This design was run with modified .lib files in place of the original ASAP7 PDK's. Gate delays, capacitances and power were changed (see the excerpt below), so these are not the results of the original ASAP7. The PDK's .lef, .gds and wire RC files are unchanged.

<file path="src/rtl/piso_pkg.sv">
// Shared definitions for the piso_tx parallel-in/serial-out transmitter.
package piso_pkg;

    localparam int unsigned DATA_W_DEF = 8;

    typedef enum logic {
        ST_IDLE  = 1'b0,
        ST_SHIFT = 1'b1
    } state_e;

    // Bit-counter width able to hold 0..w-1.
    function automatic int unsigned cnt_width(input int unsigned w);
        return (w < 3) ? 1 : $clog2(w);
    endfunction

endpackage

</file>
<file path="src/rtl/piso_tx_if.sv">
// Word-in / bit-out bus of piso_tx; master is the word source, slave the serializer.
interface piso_tx_if #(
    parameter int unsigned DATA_W = piso_pkg::DATA_W_DEF
) ();

    logic [DATA_W-1:0] din;
    logic              din_valid;
    logic              din_ready;
    logic              sout;
    logic              sout_valid;
    logic              sout_last;
    logic              busy;

    modport master (
        output din, din_valid,
        input  din_ready, sout, sout_valid, sout_last, busy
    );

    modport slave (
        input  din, din_valid,
        output din_ready, sout, sout_valid, sout_last, busy
    );

endinterface

</file>
<file path="src/rtl/piso_hold_reg.sv">
// One-entry hold buffer parking the next word while a frame is still shifting.
module piso_hold_reg #(
    parameter int unsigned DATA_W = piso_pkg::DATA_W_DEF
) (
    input  logic              clk,
    input  logic              rst,
    input  logic              load_i,
    input  logic              unload_i,
    input  logic [DATA_W-1:0] data_i,
    output logic [DATA_W-1:0] data_o,
    output logic              full_o
);

    logic [DATA_W-1:0] data_q, data_d;
    logic              full_q, full_d;

    // A load in the same cycle as an unload wins, keeping the entry full.
    always_comb begin
        data_d = data_q;
        full_d = full_q;
        if (unload_i) begin
            data_d = '0;
            full_d = 1'b0;
        end
        if (load_i) begin
            data_d = data_i;
            full_d = 1'b1;
        end
    end

    always_ff @(posedge clk) begin
        if (!rst) begin
            data_q <= '0;
            full_q <= 1'b0;
        end else begin
            data_q <= data_d;
            full_q <= full_d;
        end
    end

    assign data_o = data_q;
    assign full_o = full_q;

endmodule

</file>
<file path="src/rtl/piso_tx.sv">
// Parallel-in/serial-out transmitter: shifter, bit counter and IDLE/SHIFT FSM,
// with a one-word hold buffer so back-to-back frames leave no gap.
module piso_tx
    import piso_pkg::*;
#(
    parameter int unsigned DATA_W    = DATA_W_DEF,
    parameter bit          MSB_FIRST = 1'b1
) (
    input  logic     clk,
    input  logic     rst,
    piso_tx_if.slave bus
);

    localparam int unsigned       CNT_W    = cnt_width(DATA_W);
    localparam logic [CNT_W-1:0]  LAST_CNT = CNT_W'(DATA_W - 1);

    state_e            state_q, state_d;
    logic [DATA_W-1:0] shift_q, shift_d;
    logic [CNT_W-1:0]  cnt_q, cnt_d;

    logic sout_q, sout_d;
    logic sout_valid_q, sout_valid_d;
    logic sout_last_q, sout_last_d;
    logic busy_q, busy_d;

    logic              accept;
    logic              last_bit;
    logic              hold_load;
    logic              hold_unload;
    logic              hold_full;
    logic              hold_full_d;
    logic [DATA_W-1:0] hold_data;
    logic [DATA_W-1:0] shifted;

    piso_hold_reg #(.DATA_W(DATA_W)) u_hold (
        .clk      (clk),
        .rst      (rst),
        .load_i   (hold_load),
        .unload_i (hold_unload),
        .data_i   (bus.din),
        .data_o   (hold_data),
        .full_o   (hold_full)
    );

    assign bus.din_ready = rst & ~hold_full;
    assign accept        = bus.din_valid & bus.din_ready;
    assign last_bit      = (state_q == ST_SHIFT) && (cnt_q == LAST_CNT);
    assign shifted       = MSB_FIRST ? {shift_q[DATA_W-2:0], 1'b0}
                                     : {1'b0, shift_q[DATA_W-1:1]};

    always_ff @(posedge clk) begin
        if (!rst) begin
            state_q      <= ST_IDLE;
            shift_q      <= '0;
            cnt_q        <= '0;
            sout_q       <= 1'b0;
            sout_valid_q <= 1'b0;
            sout_last_q  <= 1'b0;
            busy_q       <= 1'b0;
        end else begin
            state_q      <= state_d;
            shift_q      <= shift_d;
            cnt_q        <= cnt_d;
            sout_q       <= sout_d;
            sout_valid_q <= sout_valid_d;
            sout_last_q  <= sout_last_d;
            busy_q       <= busy_d;
        end
    end

    // Next state: a new word may load straight into the shifter only when the
    // shifter is free (IDLE) or releasing its final bit this cycle.
    always_comb begin
        state_d     = state_q;
        shift_d     = shift_q;
        cnt_d       = cnt_q;
        hold_load   = 1'b0;
        hold_unload = 1'b0;
        unique case (state_q)
            ST_IDLE: begin
                if (accept) begin
                    state_d = ST_SHIFT;
                    shift_d = bus.din;
                    cnt_d   = '0;
                end
            end
            ST_SHIFT: begin
                if (last_bit) begin
                    cnt_d = '0;
                    if (accept) begin
                        shift_d = bus.din;
                    end else if (hold_full) begin
                        shift_d     = hold_data;
                        hold_unload = 1'b1;
                    end else begin
                        state_d = ST_IDLE;
                        shift_d = '0;
                    end
                end else begin
                    shift_d   = shifted;
                    cnt_d     = cnt_q + CNT_W'(1);
                    hold_load = accept;
                end
            end
            default: begin
                state_d = ST_IDLE;
                shift_d = '0;
                cnt_d   = '0;
            end
        endcase
    end

    // Outputs are computed from next-state values so they land in flops.
    always_comb begin
        hold_full_d  = hold_load | (hold_full & ~hold_unload);
        sout_valid_d = (state_d == ST_SHIFT);
        sout_d       = 1'b0;
        if (sout_valid_d) begin
            sout_d = MSB_FIRST ? shift_d[DATA_W-1] : shift_d[0];
        end
        sout_last_d  = sout_valid_d && (cnt_d == LAST_CNT);
        busy_d       = sout_valid_d | hold_full_d;
    end

    assign bus.sout       = sout_q;
    assign bus.sout_valid = sout_valid_q;
    assign bus.sout_last  = sout_last_q;
    assign bus.busy       = busy_q;

endmodule

</file>
<file path="src/flat_wrapper.sv">
// flat-port wrapper written by rule: the top's interface ports become plain ports
module piso_tx_flat import piso_pkg::*;
#(
    parameter int unsigned DATA_W    = DATA_W_DEF,
    parameter bit          MSB_FIRST = 1'b1
)
  (clk, rst, bus_din, bus_din_valid, bus_din_ready, bus_sout, bus_sout_valid, bus_sout_last, bus_busy);
  piso_tx_if #(.DATA_W(DATA_W)) bus_i ();
  input  logic clk;
  input  logic rst;
  input wire logic [$bits(bus_i.din)-1:0] bus_din;
  input wire logic [$bits(bus_i.din_valid)-1:0] bus_din_valid;
  output wire logic [$bits(bus_i.din_ready)-1:0] bus_din_ready;
  output wire logic [$bits(bus_i.sout)-1:0] bus_sout;
  output wire logic [$bits(bus_i.sout_valid)-1:0] bus_sout_valid;
  output wire logic [$bits(bus_i.sout_last)-1:0] bus_sout_last;
  output wire logic [$bits(bus_i.busy)-1:0] bus_busy;
  assign bus_i.din = bus_din;
  assign bus_i.din_valid = bus_din_valid;
  assign bus_din_ready = bus_i.din_ready;
  assign bus_sout = bus_i.sout;
  assign bus_sout_valid = bus_i.sout_valid;
  assign bus_sout_last = bus_i.sout_last;
  assign bus_busy = bus_i.busy;
  piso_tx #(.DATA_W(DATA_W), .MSB_FIRST(MSB_FIRST)) u_core (.clk(clk), .rst(rst), .bus(bus_i));
endmodule
</file>
<file path="config.mk">
export PLATFORM = asap7
export DESIGN_NAME = piso_tx_flat
export DESIGN_NICKNAME = d
export VERILOG_FILES = /design/src/rtl/piso_pkg.sv /design/src/rtl/piso_tx_if.sv /design/src/rtl/piso_hold_reg.sv /design/src/rtl/piso_tx.sv /design/src/flat_wrapper.sv
export SDC_FILE = /design/constraint.sdc
export NUM_CORES = 1
export LEC_CHECK = 0
export BUFFER_PORTS_ARGS = -buffer_cell BUFx2_ASAP7_75t_R
export CAP_MARGIN = 20
export CORE_ASPECT_RATIO = 1.5
export CORE_UTILIZATION = 45
export CORNER = WC
export DETAILED_ROUTE_END_ITERATION = 6
export GPL_ROUTABILITY_DRIVEN = 0
export GPL_TIMING_DRIVEN = 0
export PLACE_DENSITY = 0.71
export SETUP_SLACK_MARGIN = 40.0
export SYNTH_ARGS = -nofsm -noshare
export SYNTH_HDL_FRONTEND = slang
export SYNTH_SLANG_ARGS = --single-unit
export WC_NLDM_LIB_FILES = /design/modified/asap7sc7p5t_AO_RVT_SS_nldm_211120.lib /design/modified/asap7sc7p5t_INVBUF_RVT_SS_nldm_220122.lib /design/modified/asap7sc7p5t_OA_RVT_SS_nldm_211120.lib /design/modified/asap7sc7p5t_SIMPLE_RVT_SS_nldm_211120.lib /design/modified/asap7sc7p5t_SEQ_RVT_SS_nldm_220123.lib
</file>
<file path="constraint.sdc">
# times in ps, capacitances in fF
create_clock -name clk -period 500 [get_ports clk]
set_input_delay 25 -clock clk [delete_from_list [all_inputs] [get_ports clk]]
set_output_delay 25 -clock clk [all_outputs]
set_load 1 [all_outputs]
</file>
<file path="asap7_excerpts/config.mk">
# Some lines of asap7/config.mk
# A value set with ?= is a default, which the design's own settings replace.
export DONT_USE_CELLS          = *x1p*_ASAP7* *xp*_ASAP7*
export DONT_USE_CELLS          += SDF* ICG*
export IO_PLACER_H             ?= M4
export IO_PLACER_V             ?= M5
export MIN_ROUTING_LAYER       ?= M2
export MIN_CLK_ROUTING_LAYER   ?= M4
export MAX_ROUTING_LAYER       ?= M7
</file>
<file path="asap7_excerpts/tech.lef">
# Some lines of asap7/lef/asap7_tech_1x_201209.lef
LAYER M1
  TYPE ROUTING ;
  DIRECTION VERTICAL ;
  PITCH 0.036 ;
  WIDTH 0.018 ;
END M1
LAYER M2
  TYPE ROUTING ;
  DIRECTION HORIZONTAL ;
  WIDTH 0.018 ;
  PITCH 0.045 0.036 ;
END M2
LAYER M3
  TYPE ROUTING ;
  DIRECTION VERTICAL ;
  PITCH 0.036 ;
  WIDTH 0.018 ;
END M3
LAYER M4
  TYPE ROUTING ;
  DIRECTION HORIZONTAL ;
  PITCH 0.048 ;
  WIDTH 0.024 ;
END M4
LAYER M5
  TYPE ROUTING ;
  DIRECTION VERTICAL ;
  PITCH 0.048 ;
  WIDTH 0.024 ;
END M5
LAYER M6
  TYPE ROUTING ;
  DIRECTION HORIZONTAL ;
  PITCH 0.064 ;
  WIDTH 0.032 ;
END M6
LAYER M7
  TYPE ROUTING ;
  DIRECTION VERTICAL ;
  PITCH 0.064 ;
  WIDTH 0.032 ;
  TYPE ROUTING ;
  DIRECTION VERTICAL ;
END M7
# Some lines of asap7/lef/asap7sc7p5t_28_R_1x_220121a.lef
SITE asap7sc7p5t
  CLASS CORE ;
  SIZE 0.054 BY 0.270 ;
END asap7sc7p5t
</file>
<file path="asap7_excerpts/setRC.tcl">
# Some lines of asap7/setRC.tcl
# Resistance in kohm and capacitance in fF, per um of wire. Final timing uses extracted values instead.
set_layer_rc -layer M2 -resistance 4.62311E-02 -capacitance 1.84542E-01
set_layer_rc -layer M3 -resistance 3.63251E-02 -capacitance 1.53955E-01
set_layer_rc -layer M4 -resistance 2.03083E-02 -capacitance 1.89434E-01
set_layer_rc -layer M5 -resistance 1.93005E-02 -capacitance 1.71593E-01
set_layer_rc -layer M6 -resistance 1.18619E-02 -capacitance 1.76146E-01
set_layer_rc -layer M7 -resistance 1.25311E-02 -capacitance 1.47030E-01
set_wire_rc -signal -resistance 3.23151E-02 -capacitance 1.73323E-01
set_wire_rc -clock -resistance 5.13971E-02 -capacitance 1.44549E-01
</file>
<file path="asap7_excerpts/modified/cells.lib">
/* Modified .lib (not the original ASAP7 values) */
/* An excerpt, not the whole library; the values are the modified ones that the flow read. It holds,
   for a selection of cell families, the type with the most total area after synthesis of the first
   run. Some cells of the worst setup path after synthesis of the first run are included. Some of
   that path's arcs have their delay table, with only the index points near the path's slews and
   loads. Further tables are examples, with their first few index points only. All files have the
   units and conditions of the first. Everything else is left out. */
/* /design/modified/asap7sc7p5t_AO_RVT_SS_nldm_211120.lib (modified) */
library (asap7sc7p5t_AO_RVT_SS_nldm_211120) {
  delay_model : table_lookup;
  capacitive_load_unit (1,ff);
  leakage_power_unit : "1pW";
  time_unit : "1ps";
  voltage_unit : "1V";
  nom_voltage : 0.63;
  lu_table_template (delay_template_7x7_x1) {
    variable_1 : input_net_transition;
    variable_2 : total_output_net_capacitance;
  }
  power_lut_template (power_template_7x7_x1) {
    variable_1 : input_transition_time;
    variable_2 : total_output_net_capacitance;
  }
  cell (AO32x1_ASAP7_75t_R) {
    area : 0.11664;
    leakage_power () {
      value : 3365.59;
    }
    pin (Y) {
      direction : output;
      function : "(A1 * A2 * A3) + (B1 * B2)";
      max_capacitance : 46.08;
      timing () {
        related_pin : "A1";
        timing_sense : positive_unate;
        timing_type : combinational;
        cell_rise (delay_template_7x7_x1) {
          index_1 ("5, 10, 20");
          index_2 ("0.72, 1.44, 2.88");
          values ( \
            "40.8546, 48.2798, 61.2587", \
            "42.5733, 50.0176, 62.9522", \
            "46.4376, 53.8668, 66.8208" \
          );
        }
      }
      internal_power () {
        related_pin : "B2";
        when : "(!A1 * !A2 * !A3 * B1)";
        rise_power (power_template_7x7_x1) {
          index_1 ("5, 10, 20");
          index_2 ("0.72, 1.44, 2.88");
          values ( \
            "0.0955406, 0.0984886, 0.101409", \
            "0.0939121, 0.0969828, 0.0999273", \
            "0.0916982, 0.0944383, 0.0973978" \
          );
        }
      }
    }
    pin (A1) {
      direction : input;
      capacitance : 0.392262;
    }
    pin (A2) {
      direction : input;
      capacitance : 0.321597;
    }
    pin (A3) {
      direction : input;
      capacitance : 0.362169;
    }
    pin (B1) {
      direction : input;
      capacitance : 0.348929;
    }
    pin (B2) {
      direction : input;
      capacitance : 0.313399;
    }
  }
}
/* /design/modified/asap7sc7p5t_INVBUF_RVT_SS_nldm_220122.lib (modified) */
library (asap7sc7p5t_INVBUF_RVT_SS_nldm_211120) {
  lu_table_template (delay_template_7x7_x1) {
    variable_1 : input_net_transition;
    variable_2 : total_output_net_capacitance;
  }
  power_lut_template (power_template_7x7_x1) {
    variable_1 : input_transition_time;
    variable_2 : total_output_net_capacitance;
  }
  cell (BUFx2_ASAP7_75t_R) {
    area : 0.0729;
    leakage_power () {
      value : 3394.62;
    }
    pin (Y) {
      direction : output;
      function : "A";
      max_capacitance : 92.16;
      timing () {
        related_pin : "A";
        timing_sense : positive_unate;
        timing_type : combinational;
        cell_rise (delay_template_7x7_x1) {
          index_1 ("5, 10, 20");
          index_2 ("1.44, 2.88, 5.76");
          values ( \
            "20.9901, 25.5461, 33.8542", \
            "22.6216, 27.198, 35.4206", \
            "25.7114, 30.2465, 38.5623" \
          );
        }
      }
      internal_power () {
        related_pin : "A";
        rise_power (power_template_7x7_x1) {
          index_1 ("5, 10");
          index_2 ("1.44, 2.88, 5.76");
          values ( \
            "0.106809, 0.111673, 0.115481", \
            "0.105332, 0.110034, 0.113882" \
          );
        }
      }
    }
    pin (A) {
      direction : input;
      capacitance : 0.46598;
    }
  }
  cell (INVx1_ASAP7_75t_R) {
    area : 0.04374;
    leakage_power () {
      value : 1279.96;
    }
    pin (Y) {
      direction : output;
      function : "!A";
      max_capacitance : 46.08;
      timing () {
        related_pin : "A";
        timing_sense : negative_unate;
        timing_type : combinational;
        cell_rise (delay_template_7x7_x1) {
          index_1 ("5, 10, 20");
          index_2 ("0.72, 1.44");
          values ( \
            "11.2277, 16.5243", \
            "13.2272, 18.5604", \
            "17.1873, 22.6325" \
          );
        }
      }
    }
    pin (A) {
      direction : input;
      capacitance : 0.491951;
    }
  }
}
/* /design/modified/asap7sc7p5t_OA_RVT_SS_nldm_211120.lib (modified) */
library (asap7sc7p5t_OA_RVT_SS_nldm_211120) {
  lu_table_template (delay_template_7x7_x1) {
    variable_1 : input_net_transition;
    variable_2 : total_output_net_capacitance;
  }
  cell (OA211x2_ASAP7_75t_R) {
    area : 0.11664;
    pin (Y) {
      direction : output;
      function : "(A1 * B * C) + (A2 * B * C)";
      max_capacitance : 92.16;
      timing () {
        related_pin : "A2";
        timing_sense : positive_unate;
        timing_type : combinational;
        cell_fall (delay_template_7x7_x1) {
          index_1 ("80, 160");
          index_2 ("1.44, 2.88, 5.76");
          values ( \
            "75.483, 81.9945, 92.4055", \
            "94.8662, 101.888, 112.698" \
          );
        }
      }
    }
    pin (A1) {
      direction : input;
      capacitance : 0.357489;
    }
    pin (A2) {
      direction : input;
      capacitance : 0.380308;
    }
    pin (B) {
      direction : input;
      capacitance : 0.288304;
    }
    pin (C) {
      direction : input;
      capacitance : 0.296373;
    }
  }
  cell (OA21x2_ASAP7_75t_R) {
    area : 0.10206;
    leakage_power () {
      value : 4866.58;
    }
    pin (Y) {
      direction : output;
      function : "(A1 * B) + (A2 * B)";
      max_capacitance : 92.16;
    }
    pin (A1) {
      direction : input;
      capacitance : 0.405274;
    }
    pin (A2) {
      direction : input;
      capacitance : 0.42891;
    }
    pin (B) {
      direction : input;
      capacitance : 0.41997;
    }
  }
}
/* /design/modified/asap7sc7p5t_SIMPLE_RVT_SS_nldm_211120.lib (modified) */
library (asap7sc7p5t_SIMPLE_RVT_SS_nldm_211120) {
  lu_table_template (delay_template_7x7_x1) {
    variable_1 : input_net_transition;
    variable_2 : total_output_net_capacitance;
  }
  cell (AND2x2_ASAP7_75t_R) {
    area : 0.08748;
    pin (Y) {
      direction : output;
      function : "(A * B)";
      max_capacitance : 92.16;
      timing () {
        related_pin : "B";
        timing_sense : positive_unate;
        timing_type : combinational;
        cell_fall (delay_template_7x7_x1) {
          index_1 ("20, 40");
          index_2 ("1.44, 2.88, 5.76");
          values ( \
            "39.4391, 44.939, 54.2736", \
            "47.8645, 53.2637, 62.4924" \
          );
        }
      }
    }
    pin (A) {
      direction : input;
      capacitance : 0.483296;
    }
    pin (B) {
      direction : input;
      capacitance : 0.529619;
    }
  }
  cell (AND3x1_ASAP7_75t_R) {
    area : 0.08748;
    leakage_power () {
      value : 1914.91;
    }
    pin (Y) {
      direction : output;
      function : "(A * B * C)";
      max_capacitance : 46.08;
    }
    pin (A) {
      direction : input;
      capacitance : 0.592561;
    }
    pin (B) {
      direction : input;
      capacitance : 0.552024;
    }
    pin (C) {
      direction : input;
      capacitance : 0.55117;
    }
  }
  cell (NAND2x1_ASAP7_75t_R) {
    area : 0.08748;
    leakage_power () {
      value : 1274.88;
    }
    pin (Y) {
      direction : output;
      function : "(!A) + (!B)";
      max_capacitance : 46.08;
      timing () {
        related_pin : "A";
        timing_sense : negative_unate;
        timing_type : combinational;
        cell_rise (delay_template_7x7_x1) {
          index_1 ("5, 10");
          index_2 ("0.72, 1.44, 2.88");
          values ( \
            "12.6808, 16.7017, 24.5741", \
            "14.0737, 18.1291, 26.0342" \
          );
        }
      }
    }
    pin (A) {
      direction : input;
      capacitance : 0.721421;
    }
    pin (B) {
      direction : input;
      capacitance : 0.721066;
    }
  }
  cell (NOR2x1_ASAP7_75t_R) {
    area : 0.08748;
    leakage_power () {
      value : 2948.52;
    }
    pin (Y) {
      direction : output;
      function : "(!A * !B)";
      max_capacitance : 46.08;
    }
    pin (A) {
      direction : input;
      capacitance : 0.921401;
    }
    pin (B) {
      direction : input;
      capacitance : 0.936541;
    }
  }
  cell (NOR3x2_ASAP7_75t_R) {
    area : 0.2916;
    pin (Y) {
      direction : output;
      function : "(!A * !B * !C)";
      max_capacitance : 92.16;
      timing () {
        related_pin : "C";
        timing_sense : negative_unate;
        timing_type : combinational;
        cell_fall (delay_template_7x7_x1) {
          index_1 ("80, 160, 320");
          index_2 ("2.88, 5.76");
          values ( \
            "66.3449, 80.0822", \
            "93.148, 111.842", \
            "133.035, 157.223" \
          );
        }
      }
    }
    pin (A) {
      direction : input;
      capacitance : 2.45337;
    }
    pin (B) {
      direction : input;
      capacitance : 2.38805;
    }
    pin (C) {
      direction : input;
      capacitance : 2.19541;
    }
  }
  cell (OR3x1_ASAP7_75t_R) {
    area : 0.08748;
    leakage_power () {
      value : 2006.91;
    }
    pin (Y) {
      direction : output;
      function : "(A) + (B) + (C)";
      max_capacitance : 46.08;
    }
    pin (A) {
      direction : input;
      capacitance : 0.411884;
    }
    pin (B) {
      direction : input;
      capacitance : 0.383177;
    }
    pin (C) {
      direction : input;
      capacitance : 0.383568;
    }
  }
  cell (OR4x1_ASAP7_75t_R) {
    area : 0.10206;
    pin (Y) {
      direction : output;
      function : "(A) + (B) + (C) + (D)";
      max_capacitance : 46.08;
      timing () {
        related_pin : "D";
        timing_sense : positive_unate;
        timing_type : combinational;
        cell_fall (delay_template_7x7_x1) {
          index_1 ("20, 40");
          index_2 ("0.72, 1.44");
          values ( \
            "76.4224, 84.5093", \
            "80.5015, 88.5979" \
          );
        }
      }
    }
    pin (A) {
      direction : input;
      capacitance : 0.415491;
    }
    pin (B) {
      direction : input;
      capacitance : 0.38241;
    }
    pin (C) {
      direction : input;
      capacitance : 0.37939;
    }
    pin (D) {
      direction : input;
      capacitance : 0.39371;
    }
  }
  cell (XNOR2x2_ASAP7_75t_R) {
    area : 0.16038;
    leakage_power () {
      value : 6067.93;
    }
    pin (Y) {
      direction : output;
      function : "(A * B) + (!A * !B)";
      max_capacitance : 92.16;
      timing () {
        related_pin : "A";
        timing_sense : positive_unate;
        timing_type : combinational;
        when : "B";
        cell_rise (delay_template_7x7_x1) {
          index_1 ("5, 10, 20");
          index_2 ("1.44, 2.88");
          values ( \
            "27.7143, 32.829", \
            "28.8644, 33.9809", \
            "31.1313, 36.2384" \
          );
        }
      }
    }
    pin (A) {
      direction : input;
      capacitance : 0.811972;
    }
    pin (B) {
      direction : input;
      capacitance : 0.772912;
    }
  }
}
/* /design/modified/asap7sc7p5t_SEQ_RVT_SS_nldm_220123.lib (modified) */
library (asap7sc7p5t_SEQ_RVT_SS_nldm_220123) {
  lu_table_template (delay_template_7x7) {
    variable_1 : input_net_transition;
    variable_2 : total_output_net_capacitance;
  }
  power_lut_template (passive_power_template_7x1) {
    variable_1 : input_transition_time;
  }
  cell (DFFHQNx1_ASAP7_75t_R) {
    area : 0.2916;
    leakage_power () {
      value : 7115.02;
    }
    pin (QN) {
      direction : output;
      function : "IQN";
      max_capacitance : 46.08;
      timing () {
        related_pin : "CLK";
        timing_sense : non_unate;
        timing_type : rising_edge;
        cell_rise (delay_template_7x7) {
          index_1 ("5, 10");
          index_2 ("2.88, 5.76, 11.52");
          values ( \
            "105.966, 131.088, 176.307", \
            "108.117, 133.235, 178.457" \
          );
        }
      }
    }
    pin (CLK) {
      direction : input;
      capacitance : 0.379642;
      internal_power () {
        when : "(!D * !QN)";
        fall_power (passive_power_template_7x1) {
          index_1 ("5, 10, 20");
          values ( \
            "0.586693, 0.583959, 0.578633" \
          );
        }
      }
    }
    pin (D) {
      direction : input;
      capacitance : 0.446017;
    }
    ff (IQN,IQNN) {
      clocked_on : "CLK";
      next_state : "!D";
    }
  }
}
</file>
The following results are with the modified .lib, not the original.
==> Word level (Yosys, flattened, before mapping) <==
Index checks and enable logic that the tools add are counted.
{ "totals": {"register_bits": 24, "latch_bits": 0, "mem_bits_rw": 0, "rom_bits": 0, "inputBits": 11, "mem_count": 0} }
{ "op_classes": {"addsub": 1, "n_mul": 0, "n_div": 0, "magnitude_cmp": 0, "n_eq_ne": 3, "shifts": 0, "mux": 22, "n_bitwise": 8, "n_reduce_logical": 4} }
{ "ops": {"columns": ["operator", "n"], "rows": [
  ["8-bit 2-to-1 mux", 6],
  ["8-bit case mux with 2 select lines", 1],
  ["1-bit 2-to-1 mux", 11],
  ["3-bit equality test (second input constant)", 2],
  ["3-bit 2-to-1 mux", 2],
  ["3-bit case mux with 2 select lines", 1],
  ["3-bit by 1-bit adder with 3-bit output (second input constant)", 1],
  ["1-bit AND", 3],
  ["1-bit inverter", 3],
  ["1-bit logical AND", 2],
  ["2-bit by 1-bit inequality test with 1-bit output (second input constant)", 1],
  ["1-bit OR", 2],
  ["1-bit case mux with 2 select lines", 1],
  ["2-bit AND reduction", 1],
  ["2-bit nonzero test", 1]
]} }

==> Depth between registers and ports, before layout <==
Gate-level depths: netlist of the first run.
{ "logic_depth": {"word_depth": 10, "mapped_depth": 6, "mapped_depth_nobuf": 4} }

==> Cells and area by module <==
Synthesis of the first run repeated with hierarchy kept, for this count alone.
{ "unflattened": {"cells_unflattened": 135, "hier_area_um2": 17.263} }
{ "modules_own_cells": {"columns": ["module", "instances", "cells_each", "area_per_inst_um2", "seq_area_each_um2"], "rows": [
  ["piso_tx", 1, 88, 11.329, 4.374],
  ["piso_hold_reg", 1, 47, 5.934, 2.624]
]} }

==> Least setup slack after synthesis of the first run <==
No wires, ideal clock.
{ "synth_path": {"path_type": "reg-to-reg", "startpoint": "reg u_core.cnt_q[1]", "endpoint": "reg u_core.shift_q[7]", "setup_time_ps": 10.7, "arrival_time_ps": 400.2, "required_ps": 489.3, "slack_ps": 89.1, "stages_incl_launch_ff": 5, "cell_sequence": "DFFHQNx1 NOR3x2 OA211x2 OR4x1 AND2x2"} }
{ "synth_via": {"elab_chain_len": 4} }
{ "synth_rtl": {"columns": ["element", "line", "rtl"], "rows": [
  ["from (decl)", "piso_tx.sv:19", "logic [CNT_W-1:0] cnt_q, cnt_d;"],
  ["from (signal assigned)", "piso_tx.sv:63", "cnt_q <= cnt_d;"],
  ["3-bit equality test", "piso_tx.sv:47", "assign last_bit = (state_q == ST_SHIFT) && (cnt_q == LAST_CNT);"],
  ["1-bit logical AND", "piso_tx.sv:47", null],
  ["8-bit 2-to-1 mux", "piso_tx.sv:88", "if (last_bit) begin"],
  ["8-bit case mux with 2 select lines", "piso_tx.sv:79", "unique case (state_q)"],
  ["to (signal assigned)", "piso_tx.sv:62", "shift_q <= shift_d;"],
  ["to (decl)", "piso_tx.sv:18", "logic [DATA_W-1:0] shift_q, shift_d;"]
]} }
No other way between the ends.
A chain may end at the register's enable or synchronous reset.

==> Worst setup path in the final report of the first run <==
{ "layout_path": {"startpoint": "reg u_core.cnt_q[0]", "endpoint": "reg u_core.shift_q[6]"} }
The elaborated chain is that of the path after synthesis.

==> Use of the excerpt's cells after synthesis of the first run <==
{ "synth_cell_usage": {"columns": ["cell_type", "n", "total_area_um2"], "rows": [
  ["DFFHQNx1", 24, 6.998],
  ["AO32x1", 14, 1.633],
  ["BUFx2", 16, 1.166],
  ["OR3x1", 11, 0.962],
  ["AND3x1", 9, 0.787],
  ["INVx1", 17, 0.744],
  ["AND2x2", 7, 0.612],
  ["OA21x2", 4, 0.408],
  ["NOR2x1", 4, 0.350],
  ["OA211x2", 3, 0.350],
  ["NOR3x2", 1, 0.292],
  ["OR4x1", 2, 0.204],
  ["NAND2x1", 2, 0.175],
  ["XNOR2x2", 1, 0.160],
  ["types not in the excerpt (7)", 17, 2.129],
  ["total", 132, 16.971]
]} }

==> Worst setup path after synthesis of the first run, arc by arc <==
No wires, ideal clock.
{ "synth_launch": {"path_type": "reg-to-reg", "launch_clk_at_ps": 0.0} }
{ "synth_arcs": {"columns": ["cell_type", "arc", "edge_in_out", "in_slew_ps", "load_cap_fF", "arc_delay_ps"], "rows": [
  ["DFFHQNx1", "CLK to QN", "rise to rise", 0.0, 4.96, 122.0],
  ["NOR3x2", "C to Y", "rise to fall", 103.0, 4.84, 84.3],
  ["OA211x2", "A2 to Y", "fall to fall", 84.7, 0.39, 71.9],
  ["OR4x1", "D to Y", "fall to fall", 20.5, 1.07, 80.5],
  ["AND2x2", "B to Y", "fall to fall", 34.0, 0.44, 41.6]
]} }
{ "synth_capture": {"arrival_time_ps": 400.2, "required_ps": 489.3, "slack_ps": 89.1} }

The following results are with the modified .lib, not the original.
==> results of run 1 <==
-- flip-flops by register name, summed over array words and instances (netlist names) --
name and count:
u_core.bus.busy 1, u_core.bus.sout 1, u_core.cnt_q 3, u_core.u_hold.full_o 1, u_core.u_hold.data_o 8, u_core.bus.sout_last 1, u_core.shift_q 8, u_core.state_q 1
-- cell usage after synthesis (all sizes together) --
master	number
NOR3	2
NOR2	5
BUF	19
AO21	2
AO32	14
AOI22	7
INV	17
OA21	4
OR3	11
XNOR2	1
DFFHQN	24
OR4	2
OA211	3
NAND2	2
NAND3	1
AND3	11
AND2	7
-- layer usage --
metal  vias up  global-route usage [%]
M1         497                       -
M2         664                    10.3
M3          76                    12.5
M4          15                    1.55
M5           0                    3.04
M6           0                       0
M7           -                       0
-- worst max-delay path by stage --
stage                                from                 to  cells after the start
final                     u_core.cnt_q[0]  u_core.shift_q[6]                      5
after global routing      u_core.cnt_q[0]  u_core.shift_q[6]                      5
after CTS                 u_core.cnt_q[1]  u_core.shift_q[6]                      5
after detailed placement  u_core.cnt_q[1]  u_core.shift_q[6]                      5
after global placement    u_core.cnt_q[1]  u_core.shift_q[4]                      5
after floorplan           u_core.cnt_q[1]  u_core.shift_q[7]                      4
-- cells by family after synthesis --
kind of cell | Yosys count | synth area share [%]
xor+xnor | 1 | 0.945
flops | 24 | 41.2
buf+inv | 36 | 12.8
simple gates | 41 | 23.9
compound gates | 30 | 21.1
-- placed cells by master (no fill, tap or decap) --
cell	count
OR3x1	11
NOR2x1	4
NAND3x1	1
NOR2x2	1
NOR3x2	1
AND3x1	9
AOI22x1	7
AO32x1	14
AND2x2	7
BUFx8	1
AO21x1	2
OA211x2	3
OA21x2	4
AND3x2	2
NOR3x1	1
OR4x1	2
NAND2x1	2
XNOR2x2	1
BUFx3	5
DFFHQNx1	24
INVx1	17
BUFx2	34
-- where the power goes --
group	internal (uW)	total, uW	switching, uW
Combinational	9.15	17.7	8.25
Clock	7.88	19.4	11.5
Sequential	62.7	64.6	1.73
-- worst reg2reg max path, delay by kind of cell, from the launching register on --
kind	cells	stage delay, ps
flip-flops	1	145
AND/OR/NAND/NOR	4	222
buffers and inverters	1	52
-- area by class of cell --
cell class / count / share of cell area, %
Buffer: 19 / 7.07
Clock buffer: 4 / 1.95
Inverter: 17 / 3.68
Multi-Input combinational cell: 72 / 38.6
Sequential cell: 24 / 34.6
Tap cell: 54 / 7.79
Timing Repair Buffer: 17 / 6.28
-- stage by stage --
step           total power (uW)  hold WS, ps  setup slack [ps]
2_1_floorplan              81.3         59.0              89.1
3_3_place_gp               84.4         63.4              59.7
3_5_place_dp               84.6         64.3              56.2
4_1_cts                     102         10.2              49.8
5_1_grt                     104         7.78              48.1
6_report                    102         11.3              62.6
-- timing repair --
item / CTS / global route
setup buffers: 0 / 2
hold buffers: 1 / 0
hold endpoints to repair: 3 / 0
setup endpoints to repair: 0 / 3
==> impl_metrics.py, run 1 <==
metrics = {
    "cells_and_area": {
        "fill_cells": 196,
        "regArea_um2": 7.00,
        "multiInputGateArea_um2": 7.80,
        "area_delta_synth_final_pct": 19.1,
        "drive_above_1_share_pct": 38.6,
        "stdcell_count": 207,
        "fin_nets": 165,
        "fin_area_um2": 20.2,
        "fin_util_pct": 55.8,
        "diodes": 0,
    },
    "critical_path": {
        "critPathLaunchType": "flop",
        "cp.required_ps": 540,
        "crit_path_end_kind": "flop",
        "path_buf_inv": 1,
        "worstPathMaxFanout": 10,
        "reg2reg_setup_slack_ps": 63,
        "slowest_stage": "DFFHQNx1",
        "cp_cell_sequence": "NOR3x2, NOR2x2, BUFx2, OR3x1, AND3x1",
        "arrival_ps": 478,
        "r2r-end": "u_core.shift_q[6]",
        "regToRegStartpoint": "u_core.cnt_q[0]",
        "ff2ff_path_depth": 5,
        "max_stage_delay_ps": 145,
        "path_class": "reg2reg",
        "crit_family": "simple AND/OR/NAND/NOR gates",
    },
    "yosys": {
        "synth_area_leader_cell": "DFFHQNx1",
        "synth_area_um2": 17.0,
        "synthCells": 132,
        "synth_top_cells_by_area": "DFFHQNx1 41%, AO32x1 9.6%, BUFx2 6.9%, AOI22x1 6.0%, OR3x1 5.7%",
        "ys_types": 21,
        "synth_seq_area_share_pct": 41.2,
        "synth.avg_cell_area_um2": 0.129,
        "yosysWarnings": 1,
        "synth_fp_nets": 143,
        "synth_top_area_share_pct": 41.2,
        "synth_seq_cells": 24,
    },
    "global_routing": {
        "grt_usage_pct": 5.65,
        "overflow": 0,
        "grt_pass1_vias": 1189,
        "grt_max_degree": 14,
        "grt_pass1_wl_um": 481,
    },
    "clock_tree": {
        "cts_tree": "done",
        "clk_pin_slew_ps": 47,
        "clock_latency_ps": 58,
        "clock-sinks": 24,
        "cts_buffers": 3,
        "htree_levels": 1,
        "cts_buffer_depth": 2,
        "post_cts_resize_count": 0,
        "clockRootBuffer": "BUFx2",
    },
    "timing": {
        "timing.final.crit_share_pct": 87.5,
        "worst-slew-pin-transition_ps": 123,
        "hold_viol_final": 0,
        "fin_crit_ps": 437,
        "rsz0062_at_grt": "false",
        "fin_tns_setup_ps": 0,
        "drv_slew": 0,
        "setup_viol": 0,
        "max_freq_mhz": 2290,
        "clock-skew-final_ps": 4.87,
        "slew_headroom_pct": 61.5,
    },
    "outcome": {
        "status": "completed",
    },
    "placed_design": {
        "place_inst": 200,
        "dp_hpwl_um": 215,
        "place_area_um2": 19.6,
        "io_buffers": 14,
    },
    "flow_run": {
        "cap_violations": 0,
    },
    "power_and_ir_drop": {
        "ir_drop_uv": 1260,
        "power.density_mw_per_mm2": 5030,
        "p_leak_uw": 0.448,
    },
    "drt": {
        "wirelength_um": 289,
        "routed.top_layer": "M5",
        "route.m4.wl_um": 20,
        "vias": 1252,
        "viasPerCell": 6.05,
        "ant_nets": 0,
        "wire_per_inst_um": 1.40,
        "dr.first_iter.drc_count": 31,
        "drtPass1Iterations": 2,
        "route.detailed.drc": 0,
        "wl_m3_um": 155,
        "m2_length_um": 98,
    },
    "worst_hold_path": {
        "hold_depth": 3,
        "hold-path-endpoint": "u_core.shift_q[1]",
        "worstHoldStart": "rst",
        "hold_path_class": "in2reg",
    },
    "floorplanning": {
        "ios": 16,
        "die-area_um2": 66.8,
        "coreArea_um2": 36.2,
        "die_width_um": 7.01,
        "rows": 27,
        "die_h_um": 9.52,
        "start_util_pct": 46.9,
    },
}
Power figures use the tool's default switching activity.
==> run 2: changes to the inputs <==
--- a/config.mk
+++ b/config.mk
@@ -5,6 +5,7 @@
 export SDC_FILE = /design/constraint.sdc
 export NUM_CORES = 1
 export LEC_CHECK = 0
+export ABC_AREA = 1
 export BUFFER_PORTS_ARGS = -buffer_cell BUFx2_ASAP7_75t_R
 export CAP_MARGIN = 20
 export CORE_ASPECT_RATIO = 1.5
@@ -13,7 +14,7 @@
 export DETAILED_ROUTE_END_ITERATION = 6
 export GPL_ROUTABILITY_DRIVEN = 0
 export GPL_TIMING_DRIVEN = 0
-export PLACE_DENSITY = 0.71
+export PLACE_DENSITY = 0.7
 export SETUP_SLACK_MARGIN = 40.0
 export SYNTH_ARGS = -nofsm -noshare
 export SYNTH_HDL_FRONTEND = slang
The following results are with the modified .lib, not the original.
==> run 2 against run 1 <==
Compared with the run above: first-iteration DRC count decreased by 48%; cell count increased by 25%; flip-flop and latch count unchanged; critical endpoint is now u_core.u_hold.data_o[3]; largest power group unchanged; highest routed layer unchanged.
==> impl_metrics.py, run 2 <==
metrics = {
    "cells_and_area": {
        "fin_util_pct": 53.6,
        "area_delta_synth_final_pct": 14.0,
        "final_cell_mix": "46 x NAND2x1, 29 x INVx1, 24 x DFFHQNx1, 23 x NAND3x1, 21 x BUFx2",
        "diodes": 0,
        "final_common_cell": "NAND2x1",
        "fin_nets": 210,
        "drive_above_1_share_pct": 27.4,
    },
    "floorplanning": {
        "die_width_um": 7.75,
        "die_h_um": 10.6,
        "rows": 31,
        "ios": 16,
        "start_util_pct": 47.0,
        "die-area_um2": 82.3,
        "coreArea_um2": 47.5,
    },
    "critical_path": {
        "arrival_ps": 398,
        "ff2ff_path_depth": 7,
        "r2r-end": "u_core.u_hold.data_o[3]",
        "critPathLaunchType": "flop",
        "regToRegStartpoint": "u_core.cnt_q[0]",
        "crit_path_end_kind": "flop",
        "reg2reg_setup_slack_ps": 135,
        "slowest_stage": "DFFHQNx1",
        "worstPathMaxFanout": 10,
        "cp.required_ps": 533,
        "path_class": "reg2reg",
        "cp_cell_sequence": "INVx2, NAND3x2, NAND2x2, INVx8, NAND2x2, NAND3x1, AOI21x1",
        "cp_common_cell": "NAND2x2",
        "max_stage_delay_ps": 128,
    },
    "placed_design": {
        "io_buffers": 15,
        "dp_hpwl_um": 263,
    },
    "power_and_ir_drop": {
        "switchingPower_uw": 24.4,
        "ir_drop_uv": 1380,
        "swShare_pct": 24.5,
        "seq_power_share_pct": 63.9,
        "p_int_uw": 74.7,
        "p_clk_share_pct": 15.4,
        "power.density_mw_per_mm2": 3920,
        "combPwrFrac_pct": 20.7,
        "p_leak_uw": 0.482,
    },
    "global_routing": {
        "grt_pass1_wl_um": 570,
        "overflow": 0,
        "grt_usage_pct": 5.39,
        "grt_max_degree": 13,
        "grt_pass1_vias": 1357,
    },
    "clock_tree": {
        "cts_setup_buffers": 0,
        "htree_levels": 1,
        "cts_tree": "done",
        "hold_buffers": 0,
        "clock-sinks": 24,
        "cts_buffers": 3,
        "clk_pin_slew_ps": 48,
        "clock_latency_ps": 59,
        "cts_buffer_depth": 2,
        "post_cts_resize_count": 0,
        "clockRootBuffer": "BUFx2",
    },
    "yosys": {
        "synthArstFlopShare_pct": 0,
        "synth_seq_cells": 24,
        "synth-main-ff-cell": "DFFHQNx1",
        "yosysMostFrequentCell": "NAND2x1",
        "synth_top_area_share_pct": 31.4,
        "synthCells": 179,
        "synth_area_um2": 22.3,
        "synth_top_cells_by_area": "DFFHQNx1 31%, NAND2x1 18%, NAND3x1 17%, AOI21x1 7.3%, INVx1 5.7%",
        "ys_types": 20,
        "synth_area_leader_cell": "DFFHQNx1",
        "synth_fp_nets": 190,
        "synth_commonest_cells": "46 x NAND2x1, 29 x INVx1, 24 x DFFHQNx1",
        "synth.avg_cell_area_um2": 0.125,
        "synth_seq_area_share_pct": 31.4,
        "yosysWarnings": 1,
    },
    "drt": {
        "dr.first_iter.drc_count": 16,
        "viasPerCell": 5.05,
        "wire_per_inst_um": 1.23,
        "route.detailed.drc": 0,
        "wirelength_um": 318,
        "drtPass1Iterations": 2,
        "vias": 1307,
        "ant_nets": 0,
    },
    "outcome": {
        "status": "completed",
    },
    "worst_hold_path": {
        "worstHoldStart": "bus_din[1]",
        "hold_path_class": "in2reg",
        "hold-path-endpoint": "u_core.shift_q[1]",
        "hold_depth": 5,
    },
    "timing": {
        "fin_tns_setup_ps": 0,
        "drv_slew": 0,
        "worst-slew-pin-transition_ps": 92.9,
        "hold_viol_final": 0,
        "slew_headroom_pct": 71.0,
        "timing.final.crit_share_pct": 73.0,
        "max_freq_mhz": 2740,
        "fin_crit_ps": 365,
        "setup_viol": 0,
        "clock-skew-final_ps": 5.73,
        "rsz0062_at_grt": "false",
    },
    "flow_run": {
        "cap_violations": 0,
    },
}
run 2: cell types whose count changed after synthesis, moves of 7 or more:
cell     previous run  this run
OR3x1              11         1
INVx2               0        11
AND3x1              9         0
AND2x2              7         0
NAND3x1             1        23
BUFx2              16         3
INVx1              17        29
AOI22x1             7         0
AOI21x1             0        14
NAND2x1             2        46
AO32x1             14         0
OR2x2               0         7
run 2: cells by family (layout without fill, tap and decap cells):
family	count (synthesis)	count (layout)	share of synthesized area, %
and+or+nand+nor	86	86	44.6
buffers and inverters	48	66	13.3
DFF	24	24	31.4
AOI/OAI and AO/OA	21	21	10.7
run 2: routing by layer:
metal / routed length (um) / part of all wire [%] / global-route usage [%] / up-vias
M1: - / - / - / 572
M2: 113 / 36 / 10.3 / 690
M3: 180 / 57 / 12.3 / 32
M4: 13 / 4.1 / 1.27 / 13
M5: 10 / 3.1 / 2.02 / 0
M6: 0 / 0 / 0 / 0
M7: 0 / 0 / 0 / -
run 2: power groups by stage:
stage          Clock (uW)  Combinational (uW)  Sequential (uW)
2_1_floorplan           0                17.6             66.0
6_report             15.4                20.6             63.6
5_1_grt              16.8                22.0             63.7
3_3_place_gp            0                20.5             66.1
4_1_cts              15.8                20.9             63.6
3_5_place_dp            0                20.8             66.1
run 2: how the worst max path moves through the flow:
stage               startpoint  slack [ps]                      end  cells after the start
4_1_cts        u_core.cnt_q[0]         133  u_core.u_hold.data_o[3]                      7
5_1_grt        u_core.cnt_q[0]         118  u_core.u_hold.data_o[3]                      7
2_1_floorplan  u_core.cnt_q[0]         173  u_core.u_hold.data_o[1]                      7
3_5_place_dp   u_core.cnt_q[0]         143  u_core.u_hold.data_o[1]                      7
6_report       u_core.cnt_q[0]         135  u_core.u_hold.data_o[3]                      7
3_3_place_gp   u_core.cnt_q[0]         148  u_core.u_hold.data_o[1]                      7
run 2: final cells by class:
type | count | area [um2]
clock buffers | 3 | 0.219
fillers | 260 | 22.0
well taps | 62 | 1.81
inverters | 43 | 2.35
plain buffers | 5 | 0.627
flip-flops and latches | 24 | 7.00
repair buffers | 15 | 1.09
multi-input cells | 107 | 12.3
run 2: critical path: cells and delay by family, from the launching register on:
| family | cells | cell delay, ps |
|---|---|---|
| buffers and inverters | 2 | 65 |
| DFF | 1 | 128 |
| and+or+nand+nor | 4 | 120 |
| AOI/OAI and AO/OA | 1 | 24 |
run 2: stage by stage:
| step | worst slack, ps | total power [uW] | hold slack, ps | cells | area (um2) |
|---|---|---|---|---|---|
| after floorplan | 173 | 83.5 | 45.0 | 179 | 22.3 |
| after global placement | 148 | 86.6 | 79.0 | 256 | 25.2 |
| after detailed placement | 143 | 86.9 | 79.5 | 256 | 25.2 |
| after CTS | 133 | 100 | 2.42 | 259 | 25.4 |
| after global routing | 118 | 103 | 0.643 | 259 | 25.4 |
| final | 135 | 99.6 | 3.34 | 259 | 25.4 |
